**config.mk**
```make
export PLATFORM = ihp-sg13g2
export DESIGN_NAME = lane_rr_arbiter
export DESIGN_NICKNAME = d
export VERILOG_FILES = /design/src/rtl/lane_rr_arbiter.sv
export SDC_FILE = /design/constraint.sdc
export NUM_CORES = 1
export LEC_CHECK = 0
export ABC_AREA = 1
export BUFFER_PORTS_ARGS = -buffer_cell sg13g2_buf_2
export CAP_MARGIN = 20
export CORE_ASPECT_RATIO = 0.75
export CORE_UTILIZATION = 55
export CTS_BUF_LIST = sg13g2_buf_16
export DETAILED_ROUTE_END_ITERATION = 7
export HOLD_SLACK_MARGIN = 0.1
export PLACE_DENSITY = 0.84
export SYNTH_ARGS = -nofsm -noshare
export SYNTH_HDL_FRONTEND = slang
export SYNTH_SLANG_ARGS = --single-unit
```
**constraint.sdc**
```tcl
create_clock -name clk -period 2 [get_ports clk]
set_clock_uncertainty 0.1 [all_clocks]
set_input_delay 0.2 -clock clk [delete_from_list [all_inputs] [get_ports clk]]
set_output_delay 0.2 -clock clk [all_outputs]
set_load 0.05 [all_outputs]
```
**src/rtl/lane_rr_arbiter.sv**
```systemverilog
// Round-robin arbiter for up to 7 aggregation lanes; emits a registered 3-bit
// lane-select code (0 = idle, k = lane k-1) with a hold timeout and exit bubble.
module lane_rr_arbiter #(
  parameter int NUM_LANES = 7,
  parameter int HOLD_MAX  = 16
) (
  input  logic                 clk,
  input  logic                 rst_n,
  input  logic [NUM_LANES-1:0] req,
  input  logic                 release_i,
  output logic [2:0]           gnt_code,
  output logic                 gnt_valid,
  output logic                 timeout_p
);

  typedef enum logic {
    IDLE  = 1'b0,
    GRANT = 1'b1
  } state_t;

  state_t     state_q, state_d;
  logic [2:0] ptr_q, ptr_d;
  logic [7:0] cnt_q, cnt_d;
  logic [2:0] gnt_code_q, gnt_code_d;
  logic       gnt_valid_q, gnt_valid_d;
  logic       timeout_p_q, timeout_p_d;

  // Padded copy so the rotating search can index with a full 3-bit value.
  logic [7:0] req_ext;
  assign req_ext = 8'(req);

  // One-hot of the lane currently held, derived from the registered code.
  logic [NUM_LANES-1:0] gnt_onehot;
  for (genvar gi = 0; gi < NUM_LANES; gi++) begin : g_onehot
    assign gnt_onehot[gi] = (gnt_code_q == 3'(gi + 1));
  end

  logic req_g;
  assign req_g = |(req & gnt_onehot);

  logic hold_expired;
  assign hold_expired = (cnt_q == 8'(HOLD_MAX - 1));

  logic [2:0] g_idx;
  logic [2:0] ptr_after_g;
  assign g_idx       = gnt_code_q - 3'd1;
  assign ptr_after_g = (g_idx == 3'(NUM_LANES - 1)) ? 3'd0 : g_idx + 3'd1;

  // Rotating priority search starting at ptr_q, wrapping modulo NUM_LANES.
  logic       found;
  logic [2:0] sel_lane;
  logic [3:0] cand;
  always_comb begin
    found    = 1'b0;
    sel_lane = 3'd0;
    cand     = 4'd0;
    for (int k = 0; k < NUM_LANES; k++) begin
      cand = {1'b0, ptr_q} + 4'(k);
      if (cand >= 4'(NUM_LANES)) begin
        cand = cand - 4'(NUM_LANES);
      end
      if (!found && req_ext[cand[2:0]]) begin
        found    = 1'b1;
        sel_lane = cand[2:0];
      end
    end
  end

  always_comb begin
    state_d     = state_q;
    ptr_d       = ptr_q;
    cnt_d       = cnt_q;
    gnt_code_d  = gnt_code_q;
    timeout_p_d = 1'b0;
    case (state_q)
      IDLE: begin
        gnt_code_d = 3'd0;
        if (found) begin
          gnt_code_d = sel_lane + 3'd1;
          cnt_d      = 8'd0;
          state_d    = GRANT;
        end
      end
      GRANT: begin
        if (release_i || !req_g || hold_expired) begin
          // Exiting always yields a code-0 cycle before any new grant.
          gnt_code_d  = 3'd0;
          ptr_d       = ptr_after_g;
          state_d     = IDLE;
          timeout_p_d = hold_expired && !release_i && req_g;
        end else if (cnt_q != 8'hFF) begin
          cnt_d = cnt_q + 8'd1;
        end
      end
      default: begin
        state_d    = IDLE;
        gnt_code_d = 3'd0;
      end
    endcase
    gnt_valid_d = (gnt_code_d != 3'd0);
  end

  always_ff @(posedge clk or negedge rst_n) begin
    if (!rst_n) begin
      state_q     <= IDLE;
      ptr_q       <= 3'd0;
      cnt_q       <= 8'd0;
      gnt_code_q  <= 3'd0;
      gnt_valid_q <= 1'b0;
      timeout_p_q <= 1'b0;
    end else begin
      state_q     <= state_d;
      ptr_q       <= ptr_d;
      cnt_q       <= cnt_d;
      gnt_code_q  <= gnt_code_d;
      gnt_valid_q <= gnt_valid_d;
      timeout_p_q <= timeout_p_d;
    end
  end

  assign gnt_code  = gnt_code_q;
  assign gnt_valid = gnt_valid_q;
  assign timeout_p = timeout_p_q;

endmodule

```
**ihp-sg13g2_excerpts/config.mk**
```make
# From ihp-sg13g2/config.mk (excerpt)
# The design's config.mk overrides what is set with ?=.
export DONT_USE_CELLS += \
sg13g2_lgcp_1 \
sg13g2_sighold \
sg13g2_slgcp_1 \
sg13g2_dfrbp_2
export IO_PLACER_V ?= Metal2
export IO_PLACER_H ?= Metal3
export MIN_ROUTING_LAYER    ?= Metal2
export MAX_ROUTING_LAYER    ?= Metal5
```
**ihp-sg13g2_excerpts/tech.lef**
```lef
# From ihp-sg13g2/lef/sg13g2_tech.lef (excerpt)
LAYER Metal2
  TYPE ROUTING ;
  DIRECTION VERTICAL ;
  PITCH 0.48 ;
  WIDTH 0.20 ;
END Metal2
LAYER Metal3
  TYPE ROUTING ;
  DIRECTION HORIZONTAL ;
  PITCH 0.42 ;
  WIDTH 0.20 ;
END Metal3
LAYER Metal4
  TYPE ROUTING ;
  DIRECTION VERTICAL ;
  PITCH 0.48 ;
  WIDTH 0.20 ;
END Metal4
LAYER Metal5
  TYPE ROUTING ;
  DIRECTION HORIZONTAL ;
  PITCH 0.42 ;
  WIDTH 0.20 ;
END Metal5
# From ihp-sg13g2/lef/sg13g2_stdcell.lef (excerpt)
SITE CoreSite
  CLASS CORE ;
  SIZE 0.48 BY 3.78 ;
END CoreSite
```
**ihp-sg13g2_excerpts/setRC.tcl**
```tcl
# From ihp-sg13g2/setRC.tcl (excerpt)
# Resistance in kohm and capacitance in pF, per um of wire. Final timing uses extracted values instead.
set_layer_rc -layer Metal2 -resistance 2.53519E-03 -capacitance 1.69121E-04
set_layer_rc -layer Metal3 -resistance 1.54329E-03 -capacitance 1.82832E-04
set_layer_rc -layer Metal4 -resistance 6.31424E-04 -capacitance 1.66454E-04
set_layer_rc -layer Metal5 -resistance 6.84051E-04 -capacitance 8.57431E-05
set_wire_rc -signal -resistance 2.07259E-03 -capacitance 1.73072E-04
set_wire_rc -clock -resistance 2.48603E-03 -capacitance 1.44812E-04
```
**ihp-sg13g2_excerpts/cells.lib**
```liberty
/* Excerpt of the cell library that the flow read, with its values unchanged. It holds, for a
   selection of cell families, the type with the most total area after synthesis of run 1. It also
   covers part of the worst setup path after layout of run 1. Some of that path's arcs have their
   delay table, with only the index points near the path's slews and loads. Other cells, attributes
   and tables are omitted. */
/* ihp-sg13g2/lib/sg13g2_stdcell_typ_1p20V_25C.lib */
library (sg13g2_stdcell_typ_1p20V_25C) {
  delay_model : table_lookup;
  capacitive_load_unit (1,pf);
  leakage_power_unit : "1pW";
  time_unit : "1ns";
  voltage_unit : "1V";
  nom_temperature : 25;
  nom_voltage : 1.2;
  operating_conditions (sg13g2_stdcell_typ_1p20V_25C) {
    process : 1;
    temperature : 25;
    voltage : 1.2;
  }
  lu_table_template (TIMING_DELAY_7x7ds1) {
    variable_1 : input_net_transition;
    variable_2 : total_output_net_capacitance;
  }
  cell (sg13g2_a21oi_1) {
    area : 9.072;
    pin (Y) {
      direction : "output";
      function : "!((A1*A2)+B1)";
      max_capacitance : 0.3;
      timing () {
        related_pin : "A1";
        timing_sense : negative_unate;
        timing_type : combinational;
        cell_rise (TIMING_DELAY_7x7ds1) {
          index_1 ("0.0186, 0.0966");
          index_2 ("0.001, 0.0234");
          values ( \
            "0.0469102, 0.178703", \
            "0.0726478, 0.211162" \
          );
        }
      }
    }
    pin (A1) {
      direction : "input";
      capacitance : 0.00301392;
    }
    pin (A2) {
      direction : "input";
      capacitance : 0.00304949;
    }
    pin (B1) {
      direction : "input";
      capacitance : 0.00287829;
    }
  }
  cell (sg13g2_buf_1) {
    area : 7.2576;
    pin (X) {
      direction : "output";
      function : "A";
      max_capacitance : 0.3;
      timing () {
        related_pin : "A";
        timing_sense : positive_unate;
        timing_type : combinational;
        cell_rise (TIMING_DELAY_7x7ds1) {
          index_1 ("0.0966, 0.174");
          index_2 ("0.001, 0.0234");
          values ( \
            "0.0829743, 0.149228", \
            "0.103788, 0.170779" \
          );
        }
      }
    }
    pin (A) {
      direction : "input";
      capacitance : 0.00226339;
    }
  }
  cell (sg13g2_dfrbpq_1) {
    area : 48.9888;
    cell_leakage_power : 510.516;
    pin (Q) {
      direction : "output";
      function : "IQ";
      max_capacitance : 0.3;
    }
    pin (CLK) {
      direction : "input";
      capacitance : 0.00276968;
    }
    pin (D) {
      direction : "input";
      capacitance : 0.00141962;
    }
    pin (RESET_B) {
      direction : "input";
      capacitance : 0.00508666;
    }
    ff (IQ,IQN) {
      clear : "RESET_B'";
      clocked_on : "CLK";
      next_state : "D";
    }
  }
  cell (sg13g2_inv_1) {
    area : 5.4432;
    cell_leakage_power : 63.0032;
    pin (Y) {
      direction : "output";
      function : "!(A)";
      max_capacitance : 0.3;
    }
    pin (A) {
      direction : "input";
      capacitance : 0.00286745;
    }
  }
  cell (sg13g2_nand2_1) {
    area : 7.2576;
    cell_leakage_power : 81.2456;
    pin (Y) {
      direction : "output";
      function : "!(A*B)";
      max_capacitance : 0.3;
    }
    pin (A) {
      direction : "input";
      capacitance : 0.00288593;
    }
    pin (B) {
      direction : "input";
      capacitance : 0.00297812;
    }
  }
  cell (sg13g2_nand4_1) {
    area : 10.8864;
    pin (Y) {
      direction : "output";
      function : "!(A*B*C*D)";
      max_capacitance : 0.3;
      timing () {
        related_pin : "A";
        timing_sense : negative_unate;
        timing_type : combinational;
        cell_fall (TIMING_DELAY_7x7ds1) {
          index_1 ("0.0966, 0.174, 0.3294");
          index_2 ("0.001, 0.0234");
          values ( \
            "0.0832838, 0.269501", \
            "0.101703, 0.302745", \
            "0.128065, 0.362824" \
          );
        }
      }
    }
    pin (A) {
      direction : "input";
      capacitance : 0.00287103;
    }
    pin (B) {
      direction : "input";
      capacitance : 0.00301034;
    }
    pin (C) {
      direction : "input";
      capacitance : 0.00302907;
    }
    pin (D) {
      direction : "input";
      capacitance : 0.00299934;
    }
  }
  cell (sg13g2_nor2_1) {
    area : 7.2576;
    cell_leakage_power : 82.9235;
    pin (Y) {
      direction : "output";
      function : "!(A+B)";
      max_capacitance : 0.3;
    }
    pin (A) {
      direction : "input";
      capacitance : 0.00304068;
    }
    pin (B) {
      direction : "input";
      capacitance : 0.00291906;
    }
  }
  cell (sg13g2_nor2_2) {
    area : 10.8864;
    pin (Y) {
      direction : "output";
      function : "!(A+B)";
      max_capacitance : 0.3;
      timing () {
        related_pin : "B";
        timing_sense : negative_unate;
        timing_type : combinational;
        cell_rise (TIMING_DELAY_7x7ds1) {
          index_1 ("0.0186, 0.0966, 0.174");
          index_2 ("0.001, 0.0234");
          values ( \
            "0.0310609, 0.0993172", \
            "0.0515849, 0.133242", \
            "0.062146, 0.161613" \
          );
        }
      }
    }
    pin (A) {
      direction : "input";
      capacitance : 0.00580332;
    }
    pin (B) {
      direction : "input";
      capacitance : 0.00560432;
    }
  }
}
```
The excerpt's cells in the synthesized netlist of run 1
Instances and area: dfrbpq_1 (number 16, area of all instances 783.8 sq um); nand2_1 (number 57, area of all instances 413.7 sq um); nor2_1 (number 42, area of all instances 304.8 sq um); inv_1 (number 47, area of all instances 255.8 sq um); a21oi_1 (number 26, area of all instances 235.9 sq um); nor2_2 (number 6, area of all instances 65.3 sq um); nand4_1 (number 2, area of all instances 21.8 sq um); buf_1 (number 1, area of all instances 7.3 sq um); types not in the excerpt (17) (number 112, area of all instances 1130.3 sq um); all cells (number 309, area of all instances 3218.7 sq um).

Slew, load and delay along the final worst setup path of run 1
Loads are pin plus wire capacitance. Wire resistance can move a delay away from a plain table lookup.

Kind: register to register. Launch clock arrival: 0.1297 ns.

Arc by arc: dfrbpq_2 (pins CLK -> Q, edges rise -> rise, input wire delay 0.0000 ns, input transition 0.0200 ns, fanout 6, output load 0.0542 pF, cell delay 0.2499 ns, output arrival 0.3795 ns); buf_1 (pins A -> X, edges rise -> rise, input wire delay 0.0005 ns, input transition 0.1168 ns, fanout 1, output load 0.0061 pF, cell delay 0.1034 ns, output arrival 0.4835 ns); nand3_1 (pins B -> Y, edges rise -> fall, input wire delay 0.0001 ns, input transition 0.0371 ns, fanout 3, output load 0.0163 pF, cell delay 0.1534 ns, output arrival 0.6370 ns); nand2_2 (pins A -> Y, edges fall -> rise, input wire delay 0.0002 ns, input transition 0.1633 ns, fanout 4, output load 0.0250 pF, cell delay 0.1052 ns, output arrival 0.7424 ns); nand2_1 (pins A -> Y, edges rise -> fall, input wire delay 0.0001 ns, input transition 0.0855 ns, fanout 1, output load 0.0050 pF, cell delay 0.0694 ns, output arrival 0.8119 ns); nand3_1 (pins B -> Y, edges fall -> rise, input wire delay 0.0000 ns, input transition 0.0532 ns, fanout 2, output load 0.0066 pF, cell delay 0.0595 ns, output arrival 0.8714 ns); nand3_1 (pins A -> Y, edges rise -> fall, input wire delay 0.0001 ns, input transition 0.0603 ns, fanout 1, output load 0.0095 pF, cell delay 0.1116 ns, output arrival 0.9831 ns); a21oi_2 (pins A1 -> Y, edges fall -> rise, input wire delay 0.0001 ns, input transition 0.1032 ns, fanout 3, output load 0.0183 pF, cell delay 0.1229 ns, output arrival 1.1062 ns); nand4_1 (pins A -> Y, edges rise -> fall, input wire delay 0.0003 ns, input transition 0.0993 ns, fanout 1, output load 0.0101 pF, cell delay 0.1598 ns, output arrival 1.2662 ns); buf_8 (pins A -> X, edges fall -> fall, input wire delay 0.0001 ns, input transition 0.1481 ns, fanout 5, output load 0.0230 pF, cell delay 0.1246 ns, output arrival 1.3910 ns); nor2_2 (pins B -> Y, edges fall -> rise, input wire delay 0.0003 ns, input transition 0.0288 ns, fanout 3, output load 0.0123 pF, cell delay 0.0691 ns, output arrival 1.4604 ns); nand2b_1 (pins B -> Y, edges rise -> fall, input wire delay 0.0001 ns, input transition 0.0727 ns, fanout 1, output load 0.0072 pF, cell delay 0.0825 ns, output arrival 1.5430 ns); nand2_2 (pins A -> Y, edges fall -> rise, input wire delay 0.0001 ns, input transition 0.0582 ns, fanout 3, output load 0.0199 pF, cell delay 0.0621 ns, output arrival 1.6052 ns); nand2_2 (pins A -> Y, edges rise -> fall, input wire delay 0.0003 ns, input transition 0.0691 ns, fanout 3, output load 0.0211 pF, cell delay 0.0912 ns, output arrival 1.6967 ns); buf_2 (pins A -> X, edges fall -> fall, input wire delay 0.0001 ns, input transition 0.1054 ns, fanout 2, output load 0.0190 pF, cell delay 0.1247 ns, output arrival 1.8215 ns); a21oi_1 (pins A1 -> Y, edges fall -> rise, input wire delay 0.0003 ns, input transition 0.0430 ns, fanout 1, output load 0.0041 pF, cell delay 0.0735 ns, output arrival 1.8953 ns); nor2_1 (pins A -> Y, edges rise -> fall, input wire delay 0.0000 ns, input transition 0.0624 ns, fanout 1, output load 0.0029 pF, cell delay 0.0452 ns, output arrival 1.9406 ns).

Arrival: 1.9406 ns. Data required time: 1.9124 ns. Slack: -0.0282 ns.

==> results.json, run 1 <==
{
  "postSynthCellCount": 309,
  "place_inst": 340,
  "slew_headroom": 0.881,
  "drv_fanout": 0,
  "fin_crit_sh": 1.01,
  "violations": "negative setup slack",
  "nFillCells": 294,
  "clock_sinks": 16,
  "avgSynthCellArea_um2": 10.4,
  "worstPathMaxFanout": 6,
  "cpPeakStageDelay_ps": 250,
  "peakVddDrop_mv": 17.5,
  "gp_congestion": 0.546,
  "die-area_um2": 12500,
  "rows": 17,
  "clkPwrFrac": 0.164,
  "dr.pass1.iters": 4,
  "start_util": 0.570,
  "max_clock_freq_mhz": 493,
  "numCtsBuffers": 5,
  "path_cells": "buf_1, nand3_1, nand2_2, nand2_1, nand3_1, nand3_1, a21oi_2, nand4_1, buf_8, nor2_2, nand2b_1, nand2_2, nand2_2, buf_2, a21oi_1, nor2_1",
  "synth_warnings": 1,
  "hold_buffers": 0,
  "synth_cell_types": 25,
  "status": "complete, but fails checks",
  "ys_seq_elements": 16,
  "min_period_ps": 2030,
  "multi_input_area_um2": 2130,
  "die_w_um": 123,
  "stdcell_count": 361,
  "synth_top_cell_area_share": 0.244,
  "syn-num-nets": 319,
  "grtUsageTotal": 0.0811,
  "synth_area_leader_cell": "dfrbpq_1",
  "wirelength_um": 8070,
  "critPathKind": "reg -> reg",
  "sw_frac_of_total": 0.459,
  "clk_latency_ps": 130,
  "htree_levels": 2,
  "finalHoldViolations": 0,
  "p_per_area_nw_per_um2": 737,
  "grt_pass1_wl_um": 12100,
  "worst_pin_slew_ps": 298,
  "grt_max_degree": 9,
  "crit_family": "simple AND/OR/NAND/NOR gates",
  "hold_path.class": "in -> async",
  "seqCellArea_um2": 789,
  "coreArea_um2": 5640,
  "worstPathRequired_ps": 1910,
  "p_switching_mw": 1.33,
  "drtAntennaViolNets": 0,
  "die_h_um": 101,
  "synth_most_common_cell": "nand2_1",
  "worst_setup_path_start_kind": "register",
  "cts_root_buf": "buf_16",
  "cp.buffers_inverters": 3,
  "syn2layout_area_growth_pct": 21.8,
  "power_leakage_nw": 132,
  "wl_per_cell_um": 22.3,
  "drive_above_1_share": 0.230,
  "nets": 373,
  "intPower_mw": 1.56,
  "crit_path_end_kind": "register",
  "p_comb_frac": 0.604,
  "grt_pass1_vias": 2108,
  "ys_top_cells_by_area": "dfrbpq_1 24%, nand2_1 13%, nand3_1 9.9%",
  "post-route-util": 0.694,
  "cp.arrival_ps": 1940,
  "ios": 15,
  "setup_viol": 3,
  "drtIter0Drc": 190,
  "syn_area_um2": 3220,
  "antenna_found_initial": 0,
  "via_per_inst": 6.37,
  "setup_slack_ps": -28.2,
  "critPathSlowestCell": "dfrbpq_2",
  "setup_tns_ps": -59.6,
  "synth_flop_cell": "dfrbpq_1",
  "dp_slack_ps": 3.68,
  "rsz0062_at_grt": "yes",
  "design_area_um2": 3920,
  "ys_seq_area_frac": 0.244,
  "grt_overflow_total": 0,
  "portBuffers": 14,
  "dpl-instance-area_um2": 3440,
  "cts_tree": "built",
  "finalMaxSlewViolations": 0,
  "drv_cap": 0,
  "num_antenna_cells": 0,
  "clockBufferDepth": 2,
  "dp_hpwl_um": 5760,
  "synth_top_cells_by_count": "57 x nand2_1, 47 x inv_1, 42 x nor2_1",
  "num_vias": 2301,
  "taps": 0,
  "clkSlewWorstSetupHoldPaths_ps": 20,
  "seq_power_share": 0.232,
  "drc": 0
}
## registers in the layout, indices dropped and copies added, names as in the netlist
signal and flops:
timeout_p 1, gnt_code 3, cnt_q 8, ptr_q 3
gnt_valid 1
## per-stage QoR
| stage | total power, mW | hold slack (ps) |
|---|---|---|
| final | 2.89 | 174 |
| after global routing | 3.08 | 173 |
| after CTS | 2.62 | 172 |
| after detailed placement | 2.12 | 185 |
| after global placement | 2.09 | 180 |
| after floorplan | 1.75 | 165 |
## final timing paths
check                      slack (ps)  cells after the start      start        end
setup / recovery                  -30                     16   ptr_q[1]   cnt_q[3]
hold / removal                    170                      1      rst_n   cnt_q[5]
setup reg to reg                  -30                     16   ptr_q[1]   cnt_q[3]
hold reg to reg                   190                      2   cnt_q[1]   cnt_q[1]
max in group asynchronous        1150                      3      rst_n  gnt_valid
min in group clk                  190                      3  release_i  timeout_p
## metal layers
layer / vias up / track usage / wire, um
Metal1: 1110 / - / -
Metal4: 4 / 0 / 673
Metal3: 134 / 0.143 / 3930
Metal5: - / 0 / 24
Metal2: 1053 / 0.187 / 3430
## kinds of logic after synthesis
group,Yosys count,share of synthesized area
buffers and inverters,56,0.118
DFF,16,0.244
AOI/OAI and AO/OA,54,0.160
and+or+nand+nor,182,0.474
xor gates and xnor gates,1,0.00451
## power groups by stage
stage | logic, mW | registers (mW) | clock network (mW)
detailed placement | 1.46 | 0.659 | 0
global placement | 1.43 | 0.657 | 0
finish | 1.74 | 0.670 | 0.475
CTS | 1.48 | 0.658 | 0.477
global route | 1.91 | 0.679 | 0.494
floorplan | 1.08 | 0.679 | 0
## repair_timing
| action | 4_1_cts | 5_1_grt |
|---|---|---|
| pin swaps | 0 | 16 |
| setup buffers | 0 | 16 |
| setup endpoints to repair | 8 | 12 |
| gates cloned | 0 | 0 |
| resized for setup | 1 | 30 |
## final cells by class
type | count | share of cell area
Inverter | 52 | 0.0792
Sequential cell | 16 | 0.201
Clock buffer | 5 | 0.0579
Multi-Input combinational cell | 237 | 0.544
Timing Repair Buffer | 51 | 0.118
## layout by cell type (no fill, tap or decap), drive strengths merged
| master | netlist | layout |
|---|---|---|
| nor3 | 7 | 7 |
| nor4 | 1 | 1 |
| xnor2 | 1 | 1 |
| buf | 4 | 56 |
| o21ai | 22 | 22 |
| a21o | 1 | 1 |
| nand3b | 2 | 2 |
| a21oi | 29 | 29 |
| and2 | 3 | 3 |
| nand2b | 3 | 3 |
| nand2 | 72 | 72 |
| nor2b | 9 | 9 |
| nand3 | 35 | 35 |
| inv | 52 | 52 |
| a22oi | 2 | 2 |
| nand4 | 2 | 2 |
| dfrbpq | 16 | 16 |
| nor2 | 48 | 48 |
(Power assumes the default switching activity.)
==> inputs of run 2 (changes only) <==
- PLACE_DENSITY: 0.84 -> 0.74
==> run 2 against run 1 <==
Effect of this change: fmax up 2.8%; largest power group unchanged; clock power down 0.8%; final area up 2.6%; highest routed layer unchanged; setup slack better by 56 ps; the run now ends clean; utilization up 1.8 points; worst hold slack worse by 14 ps; sequential power about the same; sequential share of layout area down 0.51 points.
==> results.json, run 2 (synthesis results as in run 1) <==
{
  "nFillCells": 296,
  "slew_headroom": 0.909,
  "wl_per_cell_um": 21.0,
  "dp_slack_ps": -26.8,
  "die_h_um": 101,
  "drtIter0Drc": 194,
  "fin_crit_sh": 0.986,
  "power_leakage_nw": 124,
  "numCtsBuffers": 5,
  "worst_setup_path_start_kind": "register",
  "cp.arrival_ps": 1880,
  "stdcell_count": 376,
  "num_antenna_cells": 0,
  "path_cells": "buf_8, nand2_2, inv_4, o21ai_1, nand3_1, nand3_1, a21oi_2, nand4_1, buf_2, buf_1, nor3_1, nor2_1, nand2_2, nand2_2, nand2_2, nor2_2, nor2b_2, nand2_1",
  "clockBufferDepth": 2,
  "ios": 15,
  "p_per_area_nw_per_um2": 729,
  "cts_root_buf": "buf_16",
  "grtUsageTotal": 0.0823,
  "coreArea_um2": 5640,
  "htree_levels": 2,
  "setup_slack_ps": 27.8,
  "die_w_um": 123,
  "drv_cap": 0,
  "dp_hpwl_um": 5920,
  "wirelength_um": 7910,
  "taps": 0,
  "start_util": 0.570,
  "worstPathRequired_ps": 1910,
  "p_total_mw": 2.93,
  "worst_pin_slew_ps": 229,
  "mostFrequentLayoutCell": "nand2_1",
  "peakVddDrop_mv": 9.18,
  "max_clock_freq_mhz": 507,
  "drtAntennaViolNets": 0,
  "cts_tree": "built",
  "grt_pass1_vias": 2167,
  "grt_overflow_total": 0,
  "place_inst": 345,
  "die-area_um2": 12500,
  "regMostFlops": "cnt_q",
  "worstPathMaxFanout": 6,
  "rsz0062_at_grt": "yes",
  "rows": 17,
  "drv_fanout": 0,
  "clkSlewWorstSetupHoldPaths_ps": 20,
  "crit_path_end_kind": "register",
  "finalMaxSlewViolations": 0,
  "grt_pass1_wl_um": 12200,
  "dr.pass1.iters": 4,
  "crit_family": "simple AND/OR/NAND/NOR gates",
  "largest_reg_flops": 8,
  "critPathSlowestCell": "dfrbpq_2",
  "portBuffers": 14,
  "crit_path_frequent_cell": "nand2_2",
  "finalHoldViolations": 0,
  "drc": 0,
  "clock_sinks": 16,
  "num_vias": 2287,
  "gp_congestion": 0.525,
  "via_per_inst": 6.08,
  "setup_viol": 0,
  "grt_max_degree": 9,
  "clk_latency_ps": 130,
  "status": "finished clean",
  "layout_common_cells": "50 x nand2_1, 45 x inv_1, 45 x buf_1",
  "antenna_found_initial": 0,
  "min_period_ps": 1970,
  "drive_above_1_share": 0.221,
  "cpPeakStageDelay_ps": 220,
  "nets": 388,
  "hold_buffers": 0,
  "hold_path.class": "in -> async",
  "syn2layout_area_growth_pct": 24.9,
  "critPathKind": "reg -> reg",
  "cp.buffers_inverters": 4
}
[run 2: cell types whose count changed in the layout (fill, tap and decap cells not counted), moves of 2 or more]
cell	change
nor2_1	-2
buf_1	+18
a21oi_2	+4
nor2_2	+2
a21oi_1	-4
[run 2: stage by stage]
step | instance area, um2 | util | hold slack (ps) | TNS (ps)
after floorplan | 3220 | - | 165 | 0
after global placement | 3460 | 0.613 | 175 | -10.0
after detailed placement | 3460 | 0.613 | 180 | -113
after CTS | 3690 | 0.654 | 155 | 0
after global routing | 4020 | 0.712 | 160 | -867
final | 4020 | 0.712 | 160 | 0
[run 2: worst reg2reg max path: stages (launching register included)]
cell	delay, ps
dfrbpq_2	220
buf_8	100
nand2_2	110
inv_4	60
o21ai_1	120
nand3_1	90
nand3_1	120
a21oi_2	160
nand4_1	130
buf_2	120
buf_1	70
nor3_1	100
nor2_1	70
nand2_2	40
nand2_2	70
nand2_2	40
nor2_2	40
nor2b_2	60
nand2_1	40
[run 2: where the power goes]
group	switching (mW)	total (mW)	internal [mW]
sequential	0.0853	0.670	0.584
clock	0.108	0.471	0.363
combinational	1.14	1.79	0.653
[run 2: path summary, 6_finish.rpt]
kind                                from        end  slack [ps]  depth (start not counted)
worst max-delay path            ptr_q[0]  gnt_valid          30                         18
worst min-delay path               rst_n   ptr_q[2]         160                          1
worst max register to register  ptr_q[0]  gnt_valid          30                         18
worst min register to register  cnt_q[3]   cnt_q[3]         190                          2
max in group asynchronous          rst_n  gnt_valid        1140                          3
min in group clk                cnt_q[3]   cnt_q[3]         190                          2
[run 2: cell type report]
class                           count  area [um2]  area share
Multi-Input combinational cell    237        2140       0.533
Sequential cell                    16         789       0.196
Timing Repair Buffer               66         546       0.136
Inverter                           52         314      0.0781
Clock buffer                        5         227      0.0564
[run 2: layer usage]
layer	part of all wire	vias to the layer above	track usage	wire (um)
Metal1	-	1136	-	-
Metal2	0.44	1032	0.172	3480
Metal3	0.48	111	0.154	3790
Metal4	0.070	8	0.00561	555
Metal5	0.010	-	0	82
[run 2: repair_timing]
item / 4_1_cts / 5_1_grt
gates resized for setup: 1 / 34
setup endpoints to repair: 9 / 12
pin swaps: 0 / 18
setup buffers: 0 / 26
